<file path="src/rtl/dds_pkg.sv">
// dds_pkg: shared sample width and capture FSM state type for the DDS sample capture path.
package dds_pkg;
  localparam int SAMPLE_W = 16;
  typedef enum logic [1:0] {IDLE, ARMED, CAPTURE, DONE} cap_state_t;
endpackage

</file>
<file path="src/rtl/dds_cap_fifo.sv">
// dds_cap_fifo: DEPTH x W synchronous FIFO with flush, occupancy count and registered read data.
module dds_cap_fifo import dds_pkg::*; #(
  parameter int W = SAMPLE_W,
  parameter int DEPTH = 16
) (
  input  logic                       clk,
  input  logic                       rst_n,
  input  logic                       flush,
  input  logic                       wr,
  input  logic [W-1:0]               wr_data,
  input  logic                       rd,
  output logic [W-1:0]               rd_data,
  output logic                       rd_vld,
  output logic [$clog2(DEPTH):0]     count
);
  localparam int AW = $clog2(DEPTH);
  logic [W-1:0] mem [DEPTH];
  logic [AW-1:0] wp, rp;
  logic do_wr, do_rd;
  assign do_wr = wr & ~flush & (count != (AW+1)'(DEPTH));
  assign do_rd = rd & ~flush & (count != '0);
  always_ff @(posedge clk)
    if (do_wr) mem[wp] <= wr_data;
  // pointers wrap naturally since DEPTH is a power of two
  always_ff @(posedge clk or negedge rst_n)
    if (!rst_n) begin
      wp <= '0;
      rp <= '0;
      count <= '0;
      rd_data <= '0;
      rd_vld <= 1'b0;
    end else begin
      rd_vld <= do_rd;
      if (do_rd) rd_data <= mem[rp];
      if (flush) begin
        wp <= '0;
        rp <= '0;
        count <= '0;
      end else begin
        wp <= wp + AW'(do_wr);
        rp <= rp + AW'(do_rd);
        count <= count + (AW+1)'(do_wr) - (AW+1)'(do_rd);
      end
    end
endmodule

</file>
<file path="src/rtl/dds_sample_capture.sv">
// dds_sample_capture: captures a decimated burst of DDS samples into a FIFO for host readout.
// Define DDS_CAP_TRIGGER_EN to start each burst on a rising zero-crossing of the sample stream.
module dds_sample_capture #(
  parameter int SAMPLE_W = dds_pkg::SAMPLE_W,
  parameter int DEPTH = 16,
  parameter int DECIM_W = 8
) (
  input  logic                     clk,
  input  logic                     rst_n,
  input  logic [SAMPLE_W-1:0]      sample_i,
  input  logic                     sample_vld_i,
  input  logic                     arm_i,
  input  logic [DECIM_W-1:0]       decim_i,
  input  logic                     rd_req_i,
  output logic [SAMPLE_W-1:0]      rd_data_o,
  output logic                     rd_vld_o,
  output logic [$clog2(DEPTH):0]   count_o,
  output logic                     busy_o,
  output logic                     done_o,
  output logic                     underflow_o
);
  import dds_pkg::*;
  localparam int CW = $clog2(DEPTH) + 1;
  cap_state_t state;
  logic arm_prev, rd_prev, arm_edge, rd_edge;
  logic [DECIM_W-1:0] decim_q, dcnt;
  logic [CW-1:0] wr_cnt;
  logic start, trig, cap_wr, wr;
  always_ff @(posedge clk or negedge rst_n)
    if (!rst_n) begin
      arm_prev <= 1'b0;
      rd_prev <= 1'b0;
      arm_edge <= 1'b0;
      rd_edge <= 1'b0;
    end else begin
      arm_prev <= arm_i;
      rd_prev <= rd_req_i;
      arm_edge <= arm_i & ~arm_prev;
      rd_edge <= rd_req_i & ~rd_prev;
    end
  assign start = arm_edge & (state == IDLE || state == DONE);
`ifdef DDS_CAP_TRIGGER_EN
  logic prev_sign;
  assign trig = (state == ARMED) & sample_vld_i & prev_sign & ~sample_i[SAMPLE_W-1];
`else
  assign trig = 1'b0;
`endif
  // the write that completes the burst is followed by one cycle in CAPTURE that must not write
  assign cap_wr = (state == CAPTURE) & sample_vld_i & (dcnt == '0) & (wr_cnt != CW'(DEPTH));
  assign wr = cap_wr | trig;
  always_ff @(posedge clk or negedge rst_n)
    if (!rst_n) begin
      state <= IDLE;
      busy_o <= 1'b0;
      done_o <= 1'b0;
      underflow_o <= 1'b0;
      decim_q <= '0;
      dcnt <= '0;
      wr_cnt <= '0;
`ifdef DDS_CAP_TRIGGER_EN
      prev_sign <= 1'b0;
`endif
    end else begin
      case (state)
        IDLE, DONE: if (arm_edge) begin
          state <= ARMED;
          busy_o <= 1'b1;
          done_o <= 1'b0;
          decim_q <= decim_i;
          dcnt <= '0;
          wr_cnt <= '0;
`ifdef DDS_CAP_TRIGGER_EN
          prev_sign <= 1'b0;
`endif
        end
        ARMED: begin
`ifdef DDS_CAP_TRIGGER_EN
          if (sample_vld_i) prev_sign <= sample_i[SAMPLE_W-1];
          if (trig) begin
            state <= CAPTURE;
            dcnt <= decim_q;
            wr_cnt <= CW'(1);
          end
`else
          state <= CAPTURE;
`endif
        end
        default: if (wr_cnt == CW'(DEPTH)) begin
          state <= DONE;
          busy_o <= 1'b0;
          done_o <= 1'b1;
        end else if (sample_vld_i) begin
          dcnt <= (dcnt == '0) ? decim_q : dcnt - DECIM_W'(1);
          wr_cnt <= wr_cnt + CW'(cap_wr);
        end
      endcase
      underflow_o <= start ? 1'b0 : (underflow_o | (rd_edge & (count_o == '0)));
    end
  dds_cap_fifo #(.W(SAMPLE_W), .DEPTH(DEPTH)) u_fifo (
    .clk(clk),
    .rst_n(rst_n),
    .flush(start),
    .wr(wr),
    .wr_data(sample_i),
    .rd(rd_edge),
    .rd_data(rd_data_o),
    .rd_vld(rd_vld_o),
    .count(count_o)
  );
endmodule

</file>
<file path="config.mk">
export PLATFORM = asap7
export DESIGN_NAME = dds_sample_capture
export DESIGN_NICKNAME = d
export VERILOG_FILES = /design/src/rtl/dds_pkg.sv /design/src/rtl/dds_cap_fifo.sv /design/src/rtl/dds_sample_capture.sv
export SDC_FILE = /design/constraint.sdc
export NUM_CORES = 1
export LEC_CHECK = 0
export BUFFER_PORTS_ARGS = -buffer_cell BUFx3_ASAP7_75t_R
export CORE_MARGIN = 1
export CORE_UTILIZATION = 53
export CORNER = BC
export CTS_BUF_LIST = BUFx8_ASAP7_75t_R BUFx16f_ASAP7_75t_R
export DETAILED_ROUTE_END_ITERATION = 12
export GPL_TIMING_DRIVEN = 1
export PLACE_DENSITY = 0.72
export SLEW_MARGIN = 20
export SYNTH_ARGS = -nofsm -noshare
export SYNTH_HDL_FRONTEND = slang
export SYNTH_HIERARCHICAL = 1
export SYNTH_MINIMUM_KEEP_SIZE = 0
export SYNTH_SLANG_ARGS = --single-unit
</file>
<file path="constraint.sdc">
# times in ps, capacitances in fF
create_clock -name clk -period 420 [get_ports clk]
set_clock_uncertainty 20 [all_clocks]
set_input_delay 21 -clock clk [delete_from_list [all_inputs] [get_ports clk]]
set_output_delay 21 -clock clk [all_outputs]
set_load 2 [all_outputs]
</file>
<file path="asap7_excerpts/config.mk">
# Some lines of asap7/config.mk
# The design's config.mk overrides what is set with ?=.
export DONT_USE_CELLS          = *x1p*_ASAP7* *xp*_ASAP7*
export DONT_USE_CELLS          += SDF* ICG*
export IO_PLACER_H             ?= M4
export IO_PLACER_V             ?= M5
export MIN_ROUTING_LAYER       ?= M2
export MIN_CLK_ROUTING_LAYER   ?= M4
export MAX_ROUTING_LAYER       ?= M7
</file>
<file path="asap7_excerpts/tech.lef">
# Some lines of asap7/lef/asap7_tech_1x_201209.lef
LAYER M1
  TYPE ROUTING ;
  DIRECTION VERTICAL ;
  PITCH 0.036 ;
  WIDTH 0.018 ;
END M1
LAYER M2
  TYPE ROUTING ;
  DIRECTION HORIZONTAL ;
  WIDTH 0.018 ;
  PITCH 0.045 0.036 ;
END M2
LAYER M3
  TYPE ROUTING ;
  DIRECTION VERTICAL ;
  PITCH 0.036 ;
  WIDTH 0.018 ;
END M3
LAYER M4
  TYPE ROUTING ;
  DIRECTION HORIZONTAL ;
  PITCH 0.048 ;
  WIDTH 0.024 ;
END M4
LAYER M5
  TYPE ROUTING ;
  DIRECTION VERTICAL ;
  PITCH 0.048 ;
  WIDTH 0.024 ;
END M5
LAYER M6
  TYPE ROUTING ;
  DIRECTION HORIZONTAL ;
  PITCH 0.064 ;
  WIDTH 0.032 ;
END M6
LAYER M7
  TYPE ROUTING ;
  DIRECTION VERTICAL ;
  PITCH 0.064 ;
  WIDTH 0.032 ;
  TYPE ROUTING ;
  DIRECTION VERTICAL ;
END M7
# Some lines of asap7/lef/asap7sc7p5t_28_R_1x_220121a.lef
SITE asap7sc7p5t
  CLASS CORE ;
  SIZE 0.054 BY 0.270 ;
END asap7sc7p5t
</file>
<file path="asap7_excerpts/setRC.tcl">
# Some lines of asap7/setRC.tcl
# Resistance in kohm and capacitance in fF, per um of wire. Final timing uses extracted values instead.
set_layer_rc -layer M2 -resistance 4.62311E-02 -capacitance 1.84542E-01
set_layer_rc -layer M3 -resistance 3.63251E-02 -capacitance 1.53955E-01
set_layer_rc -layer M4 -resistance 2.03083E-02 -capacitance 1.89434E-01
set_layer_rc -layer M5 -resistance 1.93005E-02 -capacitance 1.71593E-01
set_layer_rc -layer M6 -resistance 1.18619E-02 -capacitance 1.76146E-01
set_layer_rc -layer M7 -resistance 1.25311E-02 -capacitance 1.47030E-01
set_wire_rc -signal -resistance 3.23151E-02 -capacitance 1.73323E-01
set_wire_rc -clock -resistance 5.13971E-02 -capacitance 1.44549E-01
</file>
<file path="asap7_excerpts/cells.lib">
/* Parts of the Liberty data used for synthesis and timing (excerpt, values as in the source). It
   holds, for a selection of cell families, the type with the most instances after synthesis of the
   first run. Some cells of the worst setup path after layout of the first run are included. Some of
   that path's arcs have their delay table, in full. Further tables are examples, with their first
   few index points only. All files have the units and conditions of the first. Everything else is
   left out. */
/* asap7/lib/NLDM/asap7sc7p5t_AO_RVT_FF_nldm_211120.lib.gz */
library (asap7sc7p5t_AO_RVT_FF_nldm_211120) {
  delay_model : table_lookup;
  capacitive_load_unit (1,ff);
  leakage_power_unit : "1pW";
  time_unit : "1ps";
  voltage_unit : "1V";
  nom_temperature : 0;
  nom_voltage : 0.77;
  operating_conditions (PVT_0P77V_0C) {
    process : 1;
    temperature : 0;
    voltage : 0.77;
  }
  power_lut_template (power_template_7x7_x1) {
    variable_1 : input_transition_time;
    variable_2 : total_output_net_capacitance;
  }
  cell (AO21x1_ASAP7_75t_R) {
    area : 0.08748;
    leakage_power () {
      value : 82.0151;
    }
    pin (Y) {
      direction : output;
      function : "(A1 * A2) + (B)";
      max_capacitance : 46.08;
      internal_power () {
        related_pin : "B";
        when : "(!A1 * !A2)";
        rise_power (power_template_7x7_x1) {
          index_1 ("5, 10");
          index_2 ("0.72, 1.44, 2.88");
          values ( \
            "0.124563, 0.130423, 0.135505", \
            "0.118582, 0.123404, 0.128664" \
          );
        }
      }
    }
    pin (A1) {
      direction : input;
      capacitance : 0.620008;
    }
    pin (A2) {
      direction : input;
      capacitance : 0.634173;
    }
    pin (B) {
      direction : input;
      capacitance : 0.634463;
    }
  }
}
/* asap7/lib/NLDM/asap7sc7p5t_SIMPLE_RVT_FF_nldm_211120.lib.gz */
library (asap7sc7p5t_SIMPLE_RVT_FF_nldm_250407) {
  lu_table_template (delay_template_7x7) {
    variable_1 : input_net_transition;
    variable_2 : total_output_net_capacitance;
  }
  cell (NAND2x1_ASAP7_75t_R) {
    area : 0.08748;
    cell_leakage_power : 73.0228;
    leakage_power () {
      value : 73.0228;
    }
    pin (Y) {
      direction : output;
      function : "(!A) + (!B)";
      max_capacitance : 46.08;
    }
    pin (A) {
      direction : input;
      capacitance : 1.07898;
    }
    pin (B) {
      direction : input;
      capacitance : 1.08055;
    }
  }
  cell (NAND2x2_ASAP7_75t_R) {
    area : 0.1458;
    pin (Y) {
      direction : output;
      function : "(!A) + (!B)";
      max_capacitance : 92.16;
      timing () {
        related_pin : "B";
        timing_sense : negative_unate;
        timing_type : combinational;
        cell_rise (delay_template_7x7) {
          index_1 ("5, 10, 20, 40, 80, 160, 320");
          index_2 ("1.44, 2.88, 5.76, 11.52, 23.04, 46.08, 92.16");
          values ( \
            "6.34255, 8.44249, 12.4331, 20.1678, 35.4578, 65.9191, 126.773", \
            "7.92297, 10.0419, 14.0515, 21.8378, 37.182, 67.673, 128.519", \
            "10.1703, 12.9648, 17.418, 25.23, 40.6147, 71.1516, 132.055", \
            "13.4707, 17.103, 22.9483, 32.1045, 47.5638, 78.1597, 139.102", \
            "18.4065, 23.1983, 30.8732, 42.9056, 61.3501, 92.3147, 153.208", \
            "26.0384, 32.2279, 42.4121, 58.3301, 82.613, 119.963, 181.664", \
            "38.362, 46.5426, 59.8287, 80.7345, 113.105, 162.384, 237.035" \
          );
        }
      }
    }
    pin (A) {
      direction : input;
      capacitance : 2.09909;
    }
    pin (B) {
      direction : input;
      capacitance : 2.22176;
    }
  }
  cell (OR2x2_ASAP7_75t_R) {
    area : 0.08748;
    pin (Y) {
      direction : output;
      function : "(A) + (B)";
      max_capacitance : 92.16;
      timing () {
        related_pin : "B";
        timing_sense : positive_unate;
        timing_type : combinational;
        cell_fall (delay_template_7x7) {
          index_1 ("5, 10, 20, 40, 80, 160, 320");
          index_2 ("1.44, 2.88, 5.76, 11.52, 23.04, 46.08, 92.16");
          values ( \
            "16.225, 18.6723, 22.7741, 29.9902, 43.6245, 70.4818, 124.008", \
            "17.7157, 20.1673, 24.2669, 31.485, 45.1278, 71.9987, 125.53", \
            "20.7449, 23.1828, 27.2918, 34.5244, 48.1613, 75.0262, 128.562", \
            "25.3558, 27.8826, 32.067, 39.4018, 53.0628, 79.912, 133.431", \
            "31.7211, 34.3749, 38.662, 46.0449, 59.873, 86.7579, 140.292", \
            "40.5492, 43.4688, 47.965, 55.4839, 69.2089, 96.2105, 149.902", \
            "53.1257, 56.3535, 61.3534, 69.1992, 83.0302, 109.82, 163.451" \
          );
        }
      }
    }
    pin (A) {
      direction : input;
      capacitance : 0.574119;
    }
    pin (B) {
      direction : input;
      capacitance : 0.572042;
    }
  }
}
/* asap7/lib/NLDM/asap7sc7p5t_SEQ_RVT_FF_nldm_220123.lib */
library (asap7sc7p5t_SEQ_RVT_FF_nldm_220123) {
  power_lut_template (passive_power_template_7x1) {
    variable_1 : input_transition_time;
  }
  cell (DFFHQNx1_ASAP7_75t_R) {
    area : 0.2916;
    leakage_power () {
      value : 150.698;
    }
    pin (QN) {
      direction : output;
      function : "IQN";
      max_capacitance : 46.08;
    }
    pin (CLK) {
      direction : input;
      capacitance : 0.52201;
      internal_power () {
        when : "(!D * !QN)";
        fall_power (passive_power_template_7x1) {
          index_1 ("5, 10");
          values ( \
            "0.729938, 0.724046" \
          );
        }
      }
    }
    pin (D) {
      direction : input;
      capacitance : 0.62135;
    }
    ff (IQN,IQNN) {
      clocked_on : "CLK";
      next_state : "!D";
    }
  }
}
</file>
Yosys cells after proc, flatten, opt, wreduce, memory -nomap -nowiden
Memories as Yosys holds them, arrays and structs flattened. A register that Yosys moved wholly into a read port is not among the register bits.
Cells that the tools add are included.

storage, ports and cells
  memories kept = 1
  RAM bits = 256
  register bits = 44

memories
  memory      words  width  read ports  clocked after Yosys merged registers in  wr ports  RTL line            source
  u_fifo.mem  16     16     1           1                                        1         dds_cap_fifo.sv:17  logic [W-1:0] mem [DEPTH];

operators by class
  equal/unequal tests = 8
  mux-type cells = 24
  add/subtract/negate cells = 6
  reductions and logical operators = 14
  bitwise gates (word level) = 16

operators with widths
  kind                                              number
  two-way mux 8 bit                                 4
  two-way mux 5 bit                                 4
  one-hot mux 8 bit (2 select lines)                1
  bitwise AND 1 bit                                 11
  adder 5 x 1 -> 5 bit                              2
  inequality test 5 bit, second input constant      2
  one-hot mux 5 bit (2 select lines)                1
  adder 4 x 1 -> 4 bit                              2
  logical NOT 8 bit                                 1
  two-way mux 4 bit                                 2
  subtractor 8 x 1 -> 8 bit, second input constant  1
  two-way mux 1 bit                                 7
  equality test 5 bit, second input constant        1
  logical NOT 5 bit                                 1
  nonzero test 5 bit                                1
  subtractor 5 x 1 -> 5 bit                         1
  equality test 2 bit, second input constant        2
  two-way mux 2 bit                                 2
  inverter 1 bit                                    4
  one-hot mux 1 bit (2 select lines)                2
  one-hot mux 2 bit (2 select lines)                1
  AND reduction 2 bit                               2
  AND reduction 4 bit                               1
  nonzero test 2 bit                                2
  10 further kinds                                  10

Logic depth before layout (Yosys ltp)
Gate-level depths: netlist of the first run.

  depth in word-level cells = 9
  gate-level depth with buffers = 16
  mapped depth without buffers = 14

Hierarchy
The synthesis of the first run kept the hierarchy.

by module, submodules not included
  module              cells each  instances  area each (sq um)
  dds_cap_fifo        1476        1          195.620
  dds_sample_capture  164         1          24.844

Worst setup path after synthesis of the first run
No wires, ideal clock.

  kind = register to register
  from = reg state[0]
  to = reg u_fifo.count[4]
  arrival = 338.1 ps
  required time = 385.4 ps
  period minus slack after synthesis = 372.8 ps
  buffers on the path = 2
  stages on the path, launching flop included = 17
  library setup time = 14.6 ps
  slack = 47.2 ps
  path through = DFFASRHQNx1 BUFx3 XNOR2x2 NAND2x2 INVx4 BUFx6f OR3x1 INVx2 OA21x2 NOR2x1 OR2x2 FAx1 INVx1 OR4x1 OA21x2 XNOR2x2 AND2x2

between the ends
  longest elaborated chain between the ends = 9
  elaborated cells on any way between the ends = 16
  classes of those cells = add/sub: 2; eq/ne: 2; mux: 1; bitwise: 9; reduce/logical: 2

RTL lines
  what                                                             RTL line                                source
  from (decl)                                                      dds_sample_capture.sv:24                cap_state_t state;
  from (signal assigned)                                           dds_sample_capture.sv:53                state <= IDLE;
  from (signal assigned)                                           dds_sample_capture.sv:66                state <= ARMED;
  from (signal assigned)                                           dds_sample_capture.sv:85                state <= CAPTURE;
  equality test 2 bit / logical NOT 2 bit (equally long branches)  dds_sample_capture.sv:41                assign start = arm_edge & (state == IDLE || state == DONE);
  logical OR 1 bit (*)                                             dds_sample_capture.sv:41
  bitwise AND 1 bit (*)                                            dds_sample_capture.sv:41
  net start                                                        dds_sample_capture.sv:28                logic start, trig, cap_wr, wr;
  inverter 1 bit                                                   dds_cap_fifo.sv:20, dds_cap_fifo.sv:21
  bitwise AND 1 bit (2 in a row)                                   dds_cap_fifo.sv:20                      assign do_wr = wr & ~flush & (count != (AW+1)'(DEPTH));
  adder 5 x 1 -> 5 bit                                             dds_cap_fifo.sv:42                      count <= count + (AW+1)'(do_wr) - (AW+1)'(do_rd);
  subtractor 5 x 1 -> 5 bit                                        dds_cap_fifo.sv:42
  two-way mux 5 bit (*)                                            dds_cap_fifo.sv:35                      if (flush) begin
  to (signal assigned)                                             dds_cap_fifo.sv:42
  to (decl)                                                        dds_cap_fifo.sv:14                      output logic [$clog2(DEPTH):0] count

The timed path passes the listed nets; every way through them passes the cells marked *.
A chain may end at the register's enable or synchronous reset.

Worst setup path in the final report of the first run
  from = reg state[1]
  to = reg u_fifo.count[4]

between the ends
  longest elaborated chain between the ends = 9
  elaborated cells on any way between the ends = 16
  classes of those cells = add/sub: 2; eq/ne: 2; mux: 1; bitwise: 9; reduce/logical: 2

RTL lines
  what                                                          RTL line                                                          source
  equality test 2 bit (tied with other cells)                   dds_sample_capture.sv:49                                          assign cap_wr = (state == CAPTURE) & sample_vld_i & (dcnt == '0) & (wr_cnt != CW'(DEPTH));
  bitwise AND 1 bit / logical OR 1 bit (equally long branches)  dds_sample_capture.sv:49, dds_sample_capture.sv:41
  bitwise AND 1 bit (on tied branches)                          dds_sample_capture.sv:49, dds_sample_capture.sv:41
  bitwise AND 1 bit / inverter 1 bit (equally long branches)    dds_sample_capture.sv:49, dds_cap_fifo.sv:20, dds_cap_fifo.sv:21
  bitwise AND 1 bit (2 in a row)                                dds_cap_fifo.sv:20
  adder 5 x 1 -> 5 bit                                          dds_cap_fifo.sv:42
  subtractor 5 x 1 -> 5 bit                                     dds_cap_fifo.sv:42
  two-way mux 5 bit (*)                                         dds_cap_fifo.sv:35

Mark *: on every way between the ends. The rest lies on a longest branch, timed or not.

Cells and area after synthesis of the first run, for the excerpt's cell types
instances and area
  cell              number  area of all instances (sq um)
  AO21x1            267     23.357
  DFFHQNx1          256     74.650
  NAND2x1           158     13.822
  OR2x2             3       0.262
  NAND2x2           2       0.292
  other types (42)  954     108.082
  all cells         1640    220.464

Slew, load and delay along the final worst setup path of the first run
With extracted wires. A load is pins plus wire; the timer also models wire resistance, so a delay can differ from the table's value at that load.

launch
  kind = register to register
  launch clock arrival = 62.4 ps

arcs
  cell         arc        edge in and out  input wire delay (ps)  slew at the input (ps)  load (fF)  arc delay (ps)
  DFFASRHQNx1  CLK -> QN  rise -> rise     0.0                    11.5                    4.04       52.0
  XNOR2x2      A -> Y     rise -> fall     0.3                    35.1                    7.12       38.9
  NAND2x2      B -> Y     fall -> rise     0.4                    23.8                    11.77      25.8
  INVx4        A -> Y     rise -> fall     2.2                    44.8                    22.57      24.6
  INVx2        A -> Y     fall -> rise     6.2                    45.7                    7.87       25.3
  AND2x4       A -> Y     rise -> rise     0.9                    34.7                    7.08       21.6
  AND3x1       B -> Y     rise -> rise     0.2                    15.8                    1.97       22.9
  NOR2x1       B -> Y     rise -> fall     0.2                    17.2                    1.78       11.6
  OR2x2        B -> Y     fall -> fall     0.1                    15.1                    1.71       19.7
  FAx1         CI -> CON  fall -> rise     0.1                    9.4                     2.67       25.0
  INVx1        A -> Y     rise -> fall     0.2                    47.7                    0.78       10.1
  OR4x1        A -> Y     fall -> fall     0.1                    13.0                    0.75       23.7
  OA21x2       B -> Y     fall -> fall     0.1                    10.7                    1.13       13.9
  XNOR2x2      B -> Y     fall -> rise     0.1                    7.9                     0.75       20.0
  AND2x2       B -> Y     rise -> rise     0.1                    7.1                     0.83       14.1

end of the path
  arrival = 423.0 ps
  required time = 446.8 ps
  slack = 23.8 ps

==> results.json, run 1 <==
{
  "pin_count": 54,
  "grt_pass1_wl_um": 7166,
  "globalRoute.busiestLayer": "M2",
  "cts_max_level": 2,
  "antenna_violating_nets_post_route": 0,
  "nets": 1812,
  "drt-total-wl_um": 4570,
  "place.port_buffers": 53,
  "cts_setup_buffers": 0,
  "fp.dieH_um": 22.40,
  "placedCellCount": 1773,
  "postSynth.topFlopCell": "DFFHQNx1_ASAP7_75t_R",
  "outcome": "complete, no violations",
  "dpl.hpwl_um": 2669,
  "drcViolationCount": 0,
  "detailroute.via_count": 14980,
  "yosysSeqAreaShare": 0.4418,
  "power_per_cell_area_mw_per_mm2": 17590,
  "fp-row-count": 75,
  "intPower_w": 0.002792,
  "grt.m2_usage": 0.2580,
  "layout.cells.most_common": "AO21x1_ASAP7_75t_R",
  "crit_path_start_kind": "register",
  "ir_drop_uv": 6511,
  "worstSkewPairLatency_ps": 63,
  "detail_route.vias_per_cell": 7.656,
  "groute.usage.overall": 0.1095,
  "max_cap_violations": 0,
  "drive_above_1_share": 0.2717,
  "layout.cells.most_common_list": "AO21x1_ASAP7_75t_R (267), DFFHQNx1_ASAP7_75t_R (256), NAND2x1_ASAP7_75t_R (158), NOR2x1_ASAP7_75t_R (127), BUFx2_ASAP7_75t_R (119)",
  "layout_worst_path_cycle_share": 0.9434,
  "worst-slew-pin-transition_ps": 226.7,
  "cts_made_buffers": 38,
  "timing.hold.ws_ps": 3.080,
  "global_route.usage.m3": 0.2262,
  "final_cell_count_no_fill": 1957,
  "timing.slew.headroom": 0.2916,
  "total_switching_power_w": 0.001417,
  "p_sw_frac": 0.3367,
  "final-setup-viol-count": 0,
  "netlist_instances": 1640,
  "mappedNetlistArea_um2": 220.5,
  "antennaDiodeCount": 0,
  "combinationalPowerShare": 0.369,
  "initial_core_util": 0.5348,
  "cts_num_sinks": 316,
  "clock_pin_slew_reported_for_the_worst_setup_and_hold_paths_after_clock_tree_synthesis_ps": 11,
  "ys_async_sr_fraction": 0.1899,
  "place.gp.congestion": 0.5728,
  "seq_power_share": 0.419,
  "crit_fanout": 21,
  "synth-warning-count": 33,
  "timing.final.ws_setup_ps": 23.75,
  "ys_ff_latch": 316,
  "dieArea_um2": 501.5,
  "period_needed_ps": 396.2,
  "cts_buffer_depth": 3,
  "cts-root-buf": "BUFx8_ASAP7_75t_R",
  "globalRouteOverflowTotal": 0,
  "power.leakage_nw": 152.4,
  "synthToLayoutAreaGrowth_pct": 8.551,
  "ys_types": 47,
  "report.final.hold_viol_count": 0,
  "grtUsagem4": 0.02020,
  "drv_slew": 0,
  "core_area_um2": 412.3,
  "route.detailed.wl_per_inst_um": 2.335,
  "die_w_um": 22.40,
  "synth_area_per_cell_um2": 0.1344,
  "critical_path_required_ps": 447,
  "power.total_w": 0.004209,
  "data_arrival_time_of_the_critical_path_ps": 423,
  "rsz0062_at_grt": "no",
  "pwr-share-clk": 0.212,
  "clock.fmax_mhz": 2524,
  "grt_start_max_net_pins": 93,
  "worst_min_path_class": "input pin to register",
  "cts_tree": "built",
  "timing.setup.tns_ps": 0,
  "critical_path_end_type": "register",
  "detail_route.first_pass.iterations": 4,
  "pre_cts_ws_ps": 20.52,
  "detail_route.iter0.violations": 358,
  "first_global_vias": 13810,
  "crit_type": "register to register"
}
## cells in the mapped netlist (4+ instances only)
cell type | instances | area, um^2
AO21x1_ASAP7_75t_R | 267 | 23.36
DFFHQNx1_ASAP7_75t_R | 256 | 74.65
NAND2x1_ASAP7_75t_R | 158 | 13.82
NOR2x1_ASAP7_75t_R | 127 | 11.11
AND2x2_ASAP7_75t_R | 114 | 9.973
BUFx2_ASAP7_75t_R | 101 | 7.363
INVx1_ASAP7_75t_R | 101 | 4.418
OAI21x1_ASAP7_75t_R | 65 | 7.582
DFFASRHQNx1_ASAP7_75t_R | 60 | 22.74
OA21x2_ASAP7_75t_R | 56 | 5.715
AND3x1_ASAP7_75t_R | 55 | 4.811
BUFx3_ASAP7_75t_R | 39 | 3.412
OA211x2_ASAP7_75t_R | 35 | 4.082
AO221x1_ASAP7_75t_R | 33 | 4.811
OR3x1_ASAP7_75t_R | 27 | 2.362
AND4x1_ASAP7_75t_R | 24 | 2.449
AOI22x1_ASAP7_75t_R | 16 | 2.333
OAI22x1_ASAP7_75t_R | 16 | 2.333
BUFx6f_ASAP7_75t_R | 12 | 1.750
XNOR2x2_ASAP7_75t_R | 9 | 1.443
OR4x1_ASAP7_75t_R | 7 | 0.7144
AOI21x1_ASAP7_75t_R | 6 | 0.6998
AO32x1_ASAP7_75t_R | 5 | 0.5832
AND3x4_ASAP7_75t_R | 4 | 0.8165
AND5x1_ASAP7_75t_R | 4 | 0.4666
AND5x2_ASAP7_75t_R | 4 | 1.166
NAND3x1_ASAP7_75t_R | 4 | 0.6415
OA31x2_ASAP7_75t_R | 4 | 0.8748
## worst paths after layout
path	slack, ps	start	end	cells past startpoint
max in group asynchronous	320	rst_n	rd_prev	4
worst max-delay path	24	state[1]	u_fifo/count[4]	14
min in group asynchronous	6	rst_n	decim_q[0]	4
worst max register to register	24	state[1]	u_fifo/count[4]	14
worst min register to register	15	u_fifo/mem[10][14]	u_fifo/mem[10][14]	1
worst min-delay path	3	sample_i[2]	u_fifo/mem[8][2]	4
## cells by family after synthesis
logic type | count (synthesis) | share of synthesized area
simple gates | 543 | 0.2284
compound gates | 509 | 0.2421
flops | 316 | 0.4418
buf+inv | 259 | 0.07910
xor+xnor | 10 | 0.007341
other cells | 2 | 0.0003968
fa+ha+maj | 1 | 0.0009259
## per-layer routing
metal	up-vias	routed length, um
M7	-	3
M6	2	0
M5	2	140
M4	104	386
M3	832	2261
M2	8290	1779
M1	5753	-
## critical path, cell delays in order, from the launching register on
cell,delay [ps]
DFFASRHQNx1_ASAP7_75t_R,52
XNOR2x2_ASAP7_75t_R,39
NAND2x2_ASAP7_75t_R,26
INVx4_ASAP7_75t_R,25
INVx2_ASAP7_75t_R,25
AND2x4_ASAP7_75t_R,22
AND3x1_ASAP7_75t_R,23
NOR2x1_ASAP7_75t_R,12
OR2x2_ASAP7_75t_R,20
FAx1_ASAP7_75t_R,25
INVx1_ASAP7_75t_R,10
OR4x1_ASAP7_75t_R,24
OA21x2_ASAP7_75t_R,14
XNOR2x2_ASAP7_75t_R,20
AND2x2_ASAP7_75t_R,14
## power groups by stage
| stage | combinational, W | sequential (W) | clock, W |
|---|---|---|---|
| after floorplan | 0.00138 | 0.00173 | 0 |
| after global placement | 0.00148 | 0.00179 | 0 |
| after detailed placement | 0.00149 | 0.00180 | 0 |
| after CTS | 0.00154 | 0.00176 | 0.000898 |
| after global routing | 0.00162 | 0.00178 | 0.000936 |
| final | 0.00155 | 0.00176 | 0.000894 |
## through the flow
stage | util | area (um^2)
after floorplan | - | 223.0
final | 0.5805 | 239.3
after detailed placement | 0.5384 | 221.9
after global routing | 0.5805 | 239.3
after global placement | 0.5384 | 221.9
after CTS | 0.5803 | 239.2
## flip-flops by register name (all words and copies together) (netlist names)
signal	count
u_fifo/mem	256
u_fifo/rd_data	16
dcnt	8
decim_q	8
u_fifo/count	5
wr_cnt	5
u_fifo/rp	4
u_fifo/wp	4
state	2
arm_edge	1
arm_prev	1
busy_o	1
done_o	1
rd_edge	1
rd_prev	1
u_fifo/rd_vld	1
underflow_o	1
## final cells by class
cell class,instances,area (um^2)
fill,2099,172.9
timing repair buffer,198,15.99
inverter,105,4.695
tie,60,2.624
clock inverter,21,0.9914
sequential,316,97.39
tap,150,4.374
clock buffer,44,7.698
multi-input combinational,1063,105.5
## timing repair
item,in CTS,in global routing
resized for setup,0,1
hold buffers,118,1
setup endpoints to repair,0,1
endpoints found under the hold margin,337,1
(Power assumes the default switching activity.)
==> run 2: changes to the inputs <==
PLACE_DENSITY = 0.75   (was 0.72)
clock period = 348 ps   (was 420 ps; I/O delays follow)
==> run 2 against run 1 <==
Global-route usage grew 0.079 points. Flip-flop and latch count is the same. Clock power grew 22%. First-iteration DRC count grew 6.4%. Power grew 23%. Combinational power grew 28%. Cell count grew 1.9%. Critical path type unchanged. Highest routed layer is now M5. Via count grew 2.2%. Clock-buffer cell count shrank 1. Maximum frequency grew 17%. Sequential power grew 18%. Cell area grew 1.4%.
==> results.json, run 2 (synthesis results as in run 1) <==
{
  "detail_route.first_pass.iterations": 4,
  "timing.setup.tns_ps": 0,
  "final-setup-viol-count": 0,
  "worst_min_path_class": "input pin to register",
  "drt-total-wl_um": 4615,
  "crit_type": "register to register",
  "ff_latch_area_um2": 97.39,
  "initial_core_util": 0.5348,
  "placedCellCount": 1801,
  "fp-row-count": 75,
  "timing.hold.ws_ps": 2.887,
  "crit_fanout": 5,
  "route.layer.m2.wl_um": 1726,
  "critical_path_end_type": "register",
  "final_cell_count_no_fill": 1994,
  "layout_worst_path_cycle_share": 0.9748,
  "die_w_um": 22.40,
  "cts-root-buf": "BUFx8_ASAP7_75t_R",
  "dieArea_um2": 501.5,
  "detailroute.via_count": 15320,
  "wire_length_on_m4_um": 454,
  "detail_route.iter0.violations": 381,
  "power_per_cell_area_mw_per_mm2": 21240,
  "pin_count": 54,
  "pre_cts_ws_ps": 6.416,
  "timing.slew.headroom": 0.3319,
  "drive_above_1_share": 0.2858,
  "power.leakage_nw": 156.1,
  "multi_input_area_um2": 105.5,
  "dpl.hpwl_um": 2785,
  "globalRouteOverflowTotal": 0,
  "outcome": "complete, no violations",
  "layout.cells.most_common_list": "AO21x1_ASAP7_75t_R (267), DFFHQNx1_ASAP7_75t_R (256), NAND2x1_ASAP7_75t_R (158), NOR2x1_ASAP7_75t_R (127), BUFx2_ASAP7_75t_R (121)",
  "timing.final.ws_setup_ps": 8.782,
  "cts_tree": "built",
  "filler_cell_count": 2006,
  "clock.fmax_mhz": 2948,
  "wl_m3_um": 2321,
  "final_core_util": 0.5889,
  "cts_num_sinks": 316,
  "grt_pass1_wl_um": 7233,
  "reg_with_most_ffs": "u_fifo/mem",
  "antenna_violating_nets_post_route": 0,
  "data_arrival_time_of_the_critical_path_ps": 367,
  "reg.largest.list": "u_fifo/mem (256), u_fifo/rd_data (16)",
  "groute.usage.overall": 0.1103,
  "cts_buffer_depth": 3,
  "nets": 1848,
  "cts_max_level": 2,
  "core_area_um2": 412.3,
  "ir_drop_uv": 7189,
  "place.gp.congestion": 0.5866,
  "report.final.hold_viol_count": 0,
  "drcViolationCount": 0,
  "flip_flop_count_of_the_largest_register_all_copies_and_words_added": 256,
  "place.port_buffers": 53,
  "critical_path_required_ps": 376,
  "worstSkewPairLatency_ps": 64,
  "first_global_vias": 13890,
  "route.top_layer_used": "M5",
  "worst-slew-pin-transition_ps": 213.8,
  "drv_slew": 0,
  "crit_path_start_kind": "register",
  "clock_pin_slew_reported_for_the_worst_setup_and_hold_paths_after_clock_tree_synthesis_ps": 13,
  "detail_route.vias_per_cell": 7.682,
  "period_needed_ps": 339.2,
  "layout.cells.most_common": "AO21x1_ASAP7_75t_R",
  "route.detailed.wl_per_inst_um": 2.314,
  "synthToLayoutAreaGrowth_pct": 10.12,
  "cts_made_buffers": 37,
  "max_cap_violations": 0,
  "fp.dieH_um": 22.40,
  "grt_start_max_net_pins": 74,
  "antennaDiodeCount": 0
}
[run 2: cell count changes in the layout (fill, tap and decap cells not counted), moves of 2 or more]
cell	change
BUFx6f_ASAP7_75t_R	+3
BUFx3_ASAP7_75t_R	+32
BUFx2_ASAP7_75t_R	+2
BUFx8_ASAP7_75t_R	-2
[run 2: per-stage QoR]
stage | area, um^2 | power [W]
after floorplan | 223.1 | 0.003757
after global placement | 224.6 | 0.004015
after detailed placement | 224.6 | 0.004029
after CTS | 242.1 | 0.005140
after global routing | 242.8 | 0.005299
final | 242.8 | 0.005156
[run 2: final cells by class]
type | count | area share
clock inverter | 22 | 0.004504
inverter | 105 | 0.01934
tie | 60 | 0.01081
clock buffer | 43 | 0.03159
sequential | 316 | 0.4012
tap | 150 | 0.01802
timing repair buffer | 235 | 0.07981
multi-input combinational | 1063 | 0.4347
[run 2: critical path: stages (launching register included)]
cell	delay [ps]
DFFASRHQNx1_ASAP7_75t_R	53
XNOR2x2_ASAP7_75t_R	34
NAND2x2_ASAP7_75t_R	14
INVx4_ASAP7_75t_R	9
OR3x1_ASAP7_75t_R	26
INVx2_ASAP7_75t_R	8
OA21x2_ASAP7_75t_R	21
NOR2x1_ASAP7_75t_R	11
OR2x2_ASAP7_75t_R	19
FAx1_ASAP7_75t_R	25
INVx1_ASAP7_75t_R	10
OR4x1_ASAP7_75t_R	23
OA21x2_ASAP7_75t_R	14
XNOR2x2_ASAP7_75t_R	20
AND2x2_ASAP7_75t_R	14
[run 2: worst paths after layout]
kind	from	end	slack (ps)	depth (start not counted)
worst max-delay path	state[1]	u_fifo/count[4]	9	14
worst max register to register	state[1]	u_fifo/count[4]	9	14
worst min register to register	u_fifo/mem[1][0]	u_fifo/mem[1][0]	15	1
worst min-delay path	decim_i[6]	decim_q[6]	3	7
max in group asynchronous	rst_n	u_fifo/rd_data[14]	257	4
min in group asynchronous	rst_n	arm_prev	10	4
[run 2: repair_timing]
action                                  CTS  global route
setup buffers                             0             7
endpoints found under the setup margin    0             1
resized for setup                         0             1
hold buffers                            121             0
endpoints found under the hold margin   341             0
[run 2: per-layer routing]
metal,global-route usage,up-vias
M1,-,5826
M2,0.2559,8457
M3,0.2318,940
M4,0.02612,94
M5,0.02249,0
M6,0,0
M7,0,-
[run 2: power breakdown]
group | total [W] | switching [W] | leakage, nW | internal (W)
clock | 0.00109 | 0.000502 | 7.22 | 0.000586
combinational | 0.00199 | 0.00101 | 108 | 0.000988
sequential | 0.00207 | 0.000229 | 40.6 | 0.00185
==> run 3: changes to the inputs <==
ABC_AREA = 1   (was not set)
GPL_ROUTABILITY_DRIVEN = 0   (was not set)
==> run 3 against run 2 <==
Sequential share of layout area decreased by 0.49 points. Routed wire length shrank 1.5%. Power fell by 6.1%. Core utilization increased by 0.41 points. Area after synthesis increased by 1.0%. Die area is 0.90% higher. Flip-flop and latch count did not move. Largest power group is now combinational logic.
==> results.json, run 3 <==
{
  "outcome": "complete, no violations",
  "cts_num_sinks": 316,
  "seq_power_share": 0.369,
  "layout.cells.most_common_list": "DFFHQNx1_ASAP7_75t_R (256), AOI21x1_ASAP7_75t_R (234), NAND2x1_ASAP7_75t_R (211), AO21x1_ASAP7_75t_R (180), NOR2x1_ASAP7_75t_R (175)",
  "timing.slew.headroom": 0.3099,
  "power.leakage_nw": 153.0,
  "detailroute.via_count": 14660,
  "place.port_buffers": 53,
  "initial_core_util": 0.5373,
  "synth_area_leaders": "DFFHQNx1_ASAP7_75t_R (34%), AOI21x1_ASAP7_75t_R (12%), DFFASRHQNx1_ASAP7_75t_R (10%), NAND2x1_ASAP7_75t_R (8.3%), OA21x2_ASAP7_75t_R (7.5%)",
  "mappedNetlistArea_um2": 222.7,
  "antenna_violating_nets_post_route": 0,
  "place_area_um2": 227.7,
  "rsz0062_at_grt": "no",
  "placedCellCount": 1794,
  "synth_top_cell_area_share": 0.3353,
  "crit_type": "register to register",
  "drcViolationCount": 0,
  "ys_types": 36,
  "worst-slew-pin-transition_ps": 220.8,
  "detail_route.vias_per_cell": 7.384,
  "grt_start_max_net_pins": 84,
  "data_arrival_time_of_the_critical_path_ps": 365,
  "dieArea_um2": 506.1,
  "detail_route.first_pass.iterations": 4,
  "cts_max_level": 2,
  "reg.largest.list": "u_fifo/mem (256), u_fifo/rd_data (16)",
  "worst-r2r-setup-slack_ps": 12,
  "timing.final.ws_setup_ps": 11.73,
  "drv_slew": 0,
  "period_needed_ps": 336.3,
  "fin_area_um2": 245.8,
  "crit_path_start_kind": "register",
  "yosys-top-cells-count": "DFFHQNx1_ASAP7_75t_R (256), AOI21x1_ASAP7_75t_R (234), NAND2x1_ASAP7_75t_R (211)",
  "cts_buffer_depth": 3,
  "cts-root-buf": "BUFx8_ASAP7_75t_R",
  "final-setup-viol-count": 0,
  "intPower_w": 0.003102,
  "netlist_instances": 1627,
  "pwr-share-clk": 0.226,
  "critical_path_required_ps": 377,
  "detail_route.iter0.violations": 280,
  "drive_above_1_share": 0.2807,
  "final_core_util": 0.5930,
  "worst_min_path_class": "input pin to async pin",
  "antennaDiodeCount": 0,
  "ys_async_sr_fraction": 0.1899,
  "layout.cells.most_common": "DFFHQNx1_ASAP7_75t_R",
  "crit-reg2reg-launch": "dcnt[0]",
  "clock.fmax_mhz": 2974,
  "drt-total-wl_um": 4548,
  "cp_num_buf_inv": 3,
  "worst_r2r_path_depth": 13,
  "pin_count": 54,
  "reg_with_most_ffs": "u_fifo/mem",
  "p_sw_frac": 0.3595,
  "grt.m2_usage": 0.2629,
  "synth-warning-count": 33,
  "fp-row-count": 75,
  "critical_path.reg2reg.endpoint": "u_fifo/mem[12][15]",
  "combinationalPowerShare": 0.405,
  "die_w_um": 22.50,
  "pre_cts_ws_ps": 13.17,
  "synth_area_per_cell_um2": 0.1369,
  "cts_tree": "built",
  "grt_pass1_wl_um": 7127,
  "crit_fanout": 32,
  "crit_path_cell_trace": "NAND2x2 > NOR2x2 > NAND2x2 > NOR3x2 > NAND2x1 > AOI21x1 > BUFx3 > AND3x1 > NAND2x1 > BUFx10 > NOR2x1 > BUFx2 > AOI21x1",
  "globalRouteOverflowTotal": 0,
  "power_per_cell_area_mw_per_mm2": 19710,
  "timing.setup.tns_ps": 0,
  "clock_pin_slew_reported_for_the_worst_setup_and_hold_paths_after_clock_tree_synthesis_ps": 12,
  "layout_worst_path_cycle_share": 0.9663,
  "worstSkewPairLatency_ps": 62,
  "synth.largest_area_cell": "DFFHQNx1_ASAP7_75t_R",
  "globalRoute.busiestLayer": "M2",
  "critical-path-slowest-cell": "DFFASRHQNx1_ASAP7_75t_R",
  "worst_path_dominant_cell_family": "simple AND/OR/NAND/NOR gates",
  "grtUsagem4": 0.02305,
  "route.detailed.wl_per_inst_um": 2.291,
  "global_route.usage.m3": 0.2268,
  "final_cell_count_no_fill": 1985,
  "ys_ff_latch": 316,
  "most_instantiated_library_cell_after_synthesis": "DFFHQNx1_ASAP7_75t_R",
  "ir_drop_uv": 9848,
  "yosysSeqAreaShare": 0.4374,
  "report.final.hold_viol_count": 0,
  "postSynth.topFlopCell": "DFFHQNx1_ASAP7_75t_R",
  "synthToLayoutAreaGrowth_pct": 10.38,
  "nets": 1839,
  "first_global_vias": 13510,
  "core_area_um2": 414.4,
  "dpl.hpwl_um": 2798,
  "cts_made_buffers": 38,
  "critical_path_end_type": "register",
  "max_cap_violations": 0,
  "fp.dieH_um": 22.50,
  "flip_flop_count_of_the_largest_register_all_copies_and_words_added": 256,
  "timing.critical_path.slowest_cell_delay_ps": 56,
  "groute.usage.overall": 0.1090,
  "total_switching_power_w": 0.001741
}
-- run 3: cells by family after synthesis --
logic type | share of synthesized area
AOI/OAI and AO/OA | 0.2905
other | 0.0003929
buffers and inverters | 0.06384
adders and majority gates | 0.0009167
DFF | 0.4374
xor gates and xnor gates | 0.002881
and+or+nand+nor | 0.2040
-- run 3: how the worst max path moves through the flow --
stage / cells past startpoint / slack (ps) / end / start
2_1_floorplan: 18 / 3 / u_fifo/count[4] / state[0]
3_3_place_gp: 14 / 15 / u_fifo/count[4] / dcnt[0]
3_5_place_dp: 14 / 13 / u_fifo/count[4] / dcnt[0]
4_1_cts: 14 / 8 / u_fifo/count[4] / dcnt[0]
5_1_grt: 14 / 1 / u_fifo/count[4] / dcnt[1]
6_report: 13 / 12 / u_fifo/mem[12][15] / dcnt[0]
-- run 3: routing by layer --
metal | wire length [um] | share of wire | vias up
M1 | - | - | 5695
M2 | 1719 | 0.38 | 8143
M3 | 2257 | 0.50 | 737
M4 | 490 | 0.11 | 83
M5 | 81 | 0.018 | 0
M6 | 0 | 0 | 0
M7 | 0 | 0 | -
-- run 3: repair_timing --
action | 4_1_cts | 5_1_grt
endpoints found under the setup margin | 0 | 6
resized for setup | 0 | 2
hold buffers | 123 | 0
setup buffers | 0 | 2
hold endpoints to repair | 341 | 0
-- run 3: worst min-delay path, stage by stage --
cell,delay (ps)
BUFx2_ASAP7_75t_R,10
BUFx3_ASAP7_75t_R,11
BUFx2_ASAP7_75t_R,76
-- run 3: power groups by stage --
| stage | Combinational [W] | Sequential, W | Clock [W] |
|---|---|---|---|
| after floorplan | 0.00164 | 0.00181 | 0 |
| after global placement | 0.00189 | 0.00183 | 0 |
| after detailed placement | 0.00190 | 0.00183 | 0 |
| after CTS | 0.00195 | 0.00179 | 0.00110 |
| after global routing | 0.00205 | 0.00180 | 0.00114 |
| final | 0.00196 | 0.00179 | 0.00109 |
-- run 3: cell type report --
| cell class | instances | area [um^2] |
|---|---|---|
| clock buffers | 45 | 7.873 |
| tie cells | 60 | 2.624 |
| multi-input cells | 1104 | 111.0 |
| clock inverters | 21 | 1.035 |
| inverters | 65 | 2.945 |
| well taps | 150 | 4.374 |
| repair buffers | 224 | 18.56 |
| fillers | 2090 | 168.7 |
| flip-flops and latches | 316 | 97.39 |
-- run 3: per-stage QoR --
stage               total power [W]  hold slack, ps
floorplan                  0.003454          -19.50
global placement           0.003717          -1.283
detailed placement         0.003731          -1.213
CTS                        0.004838           1.491
global route               0.004991           2.080
finish                     0.004843          0.1502
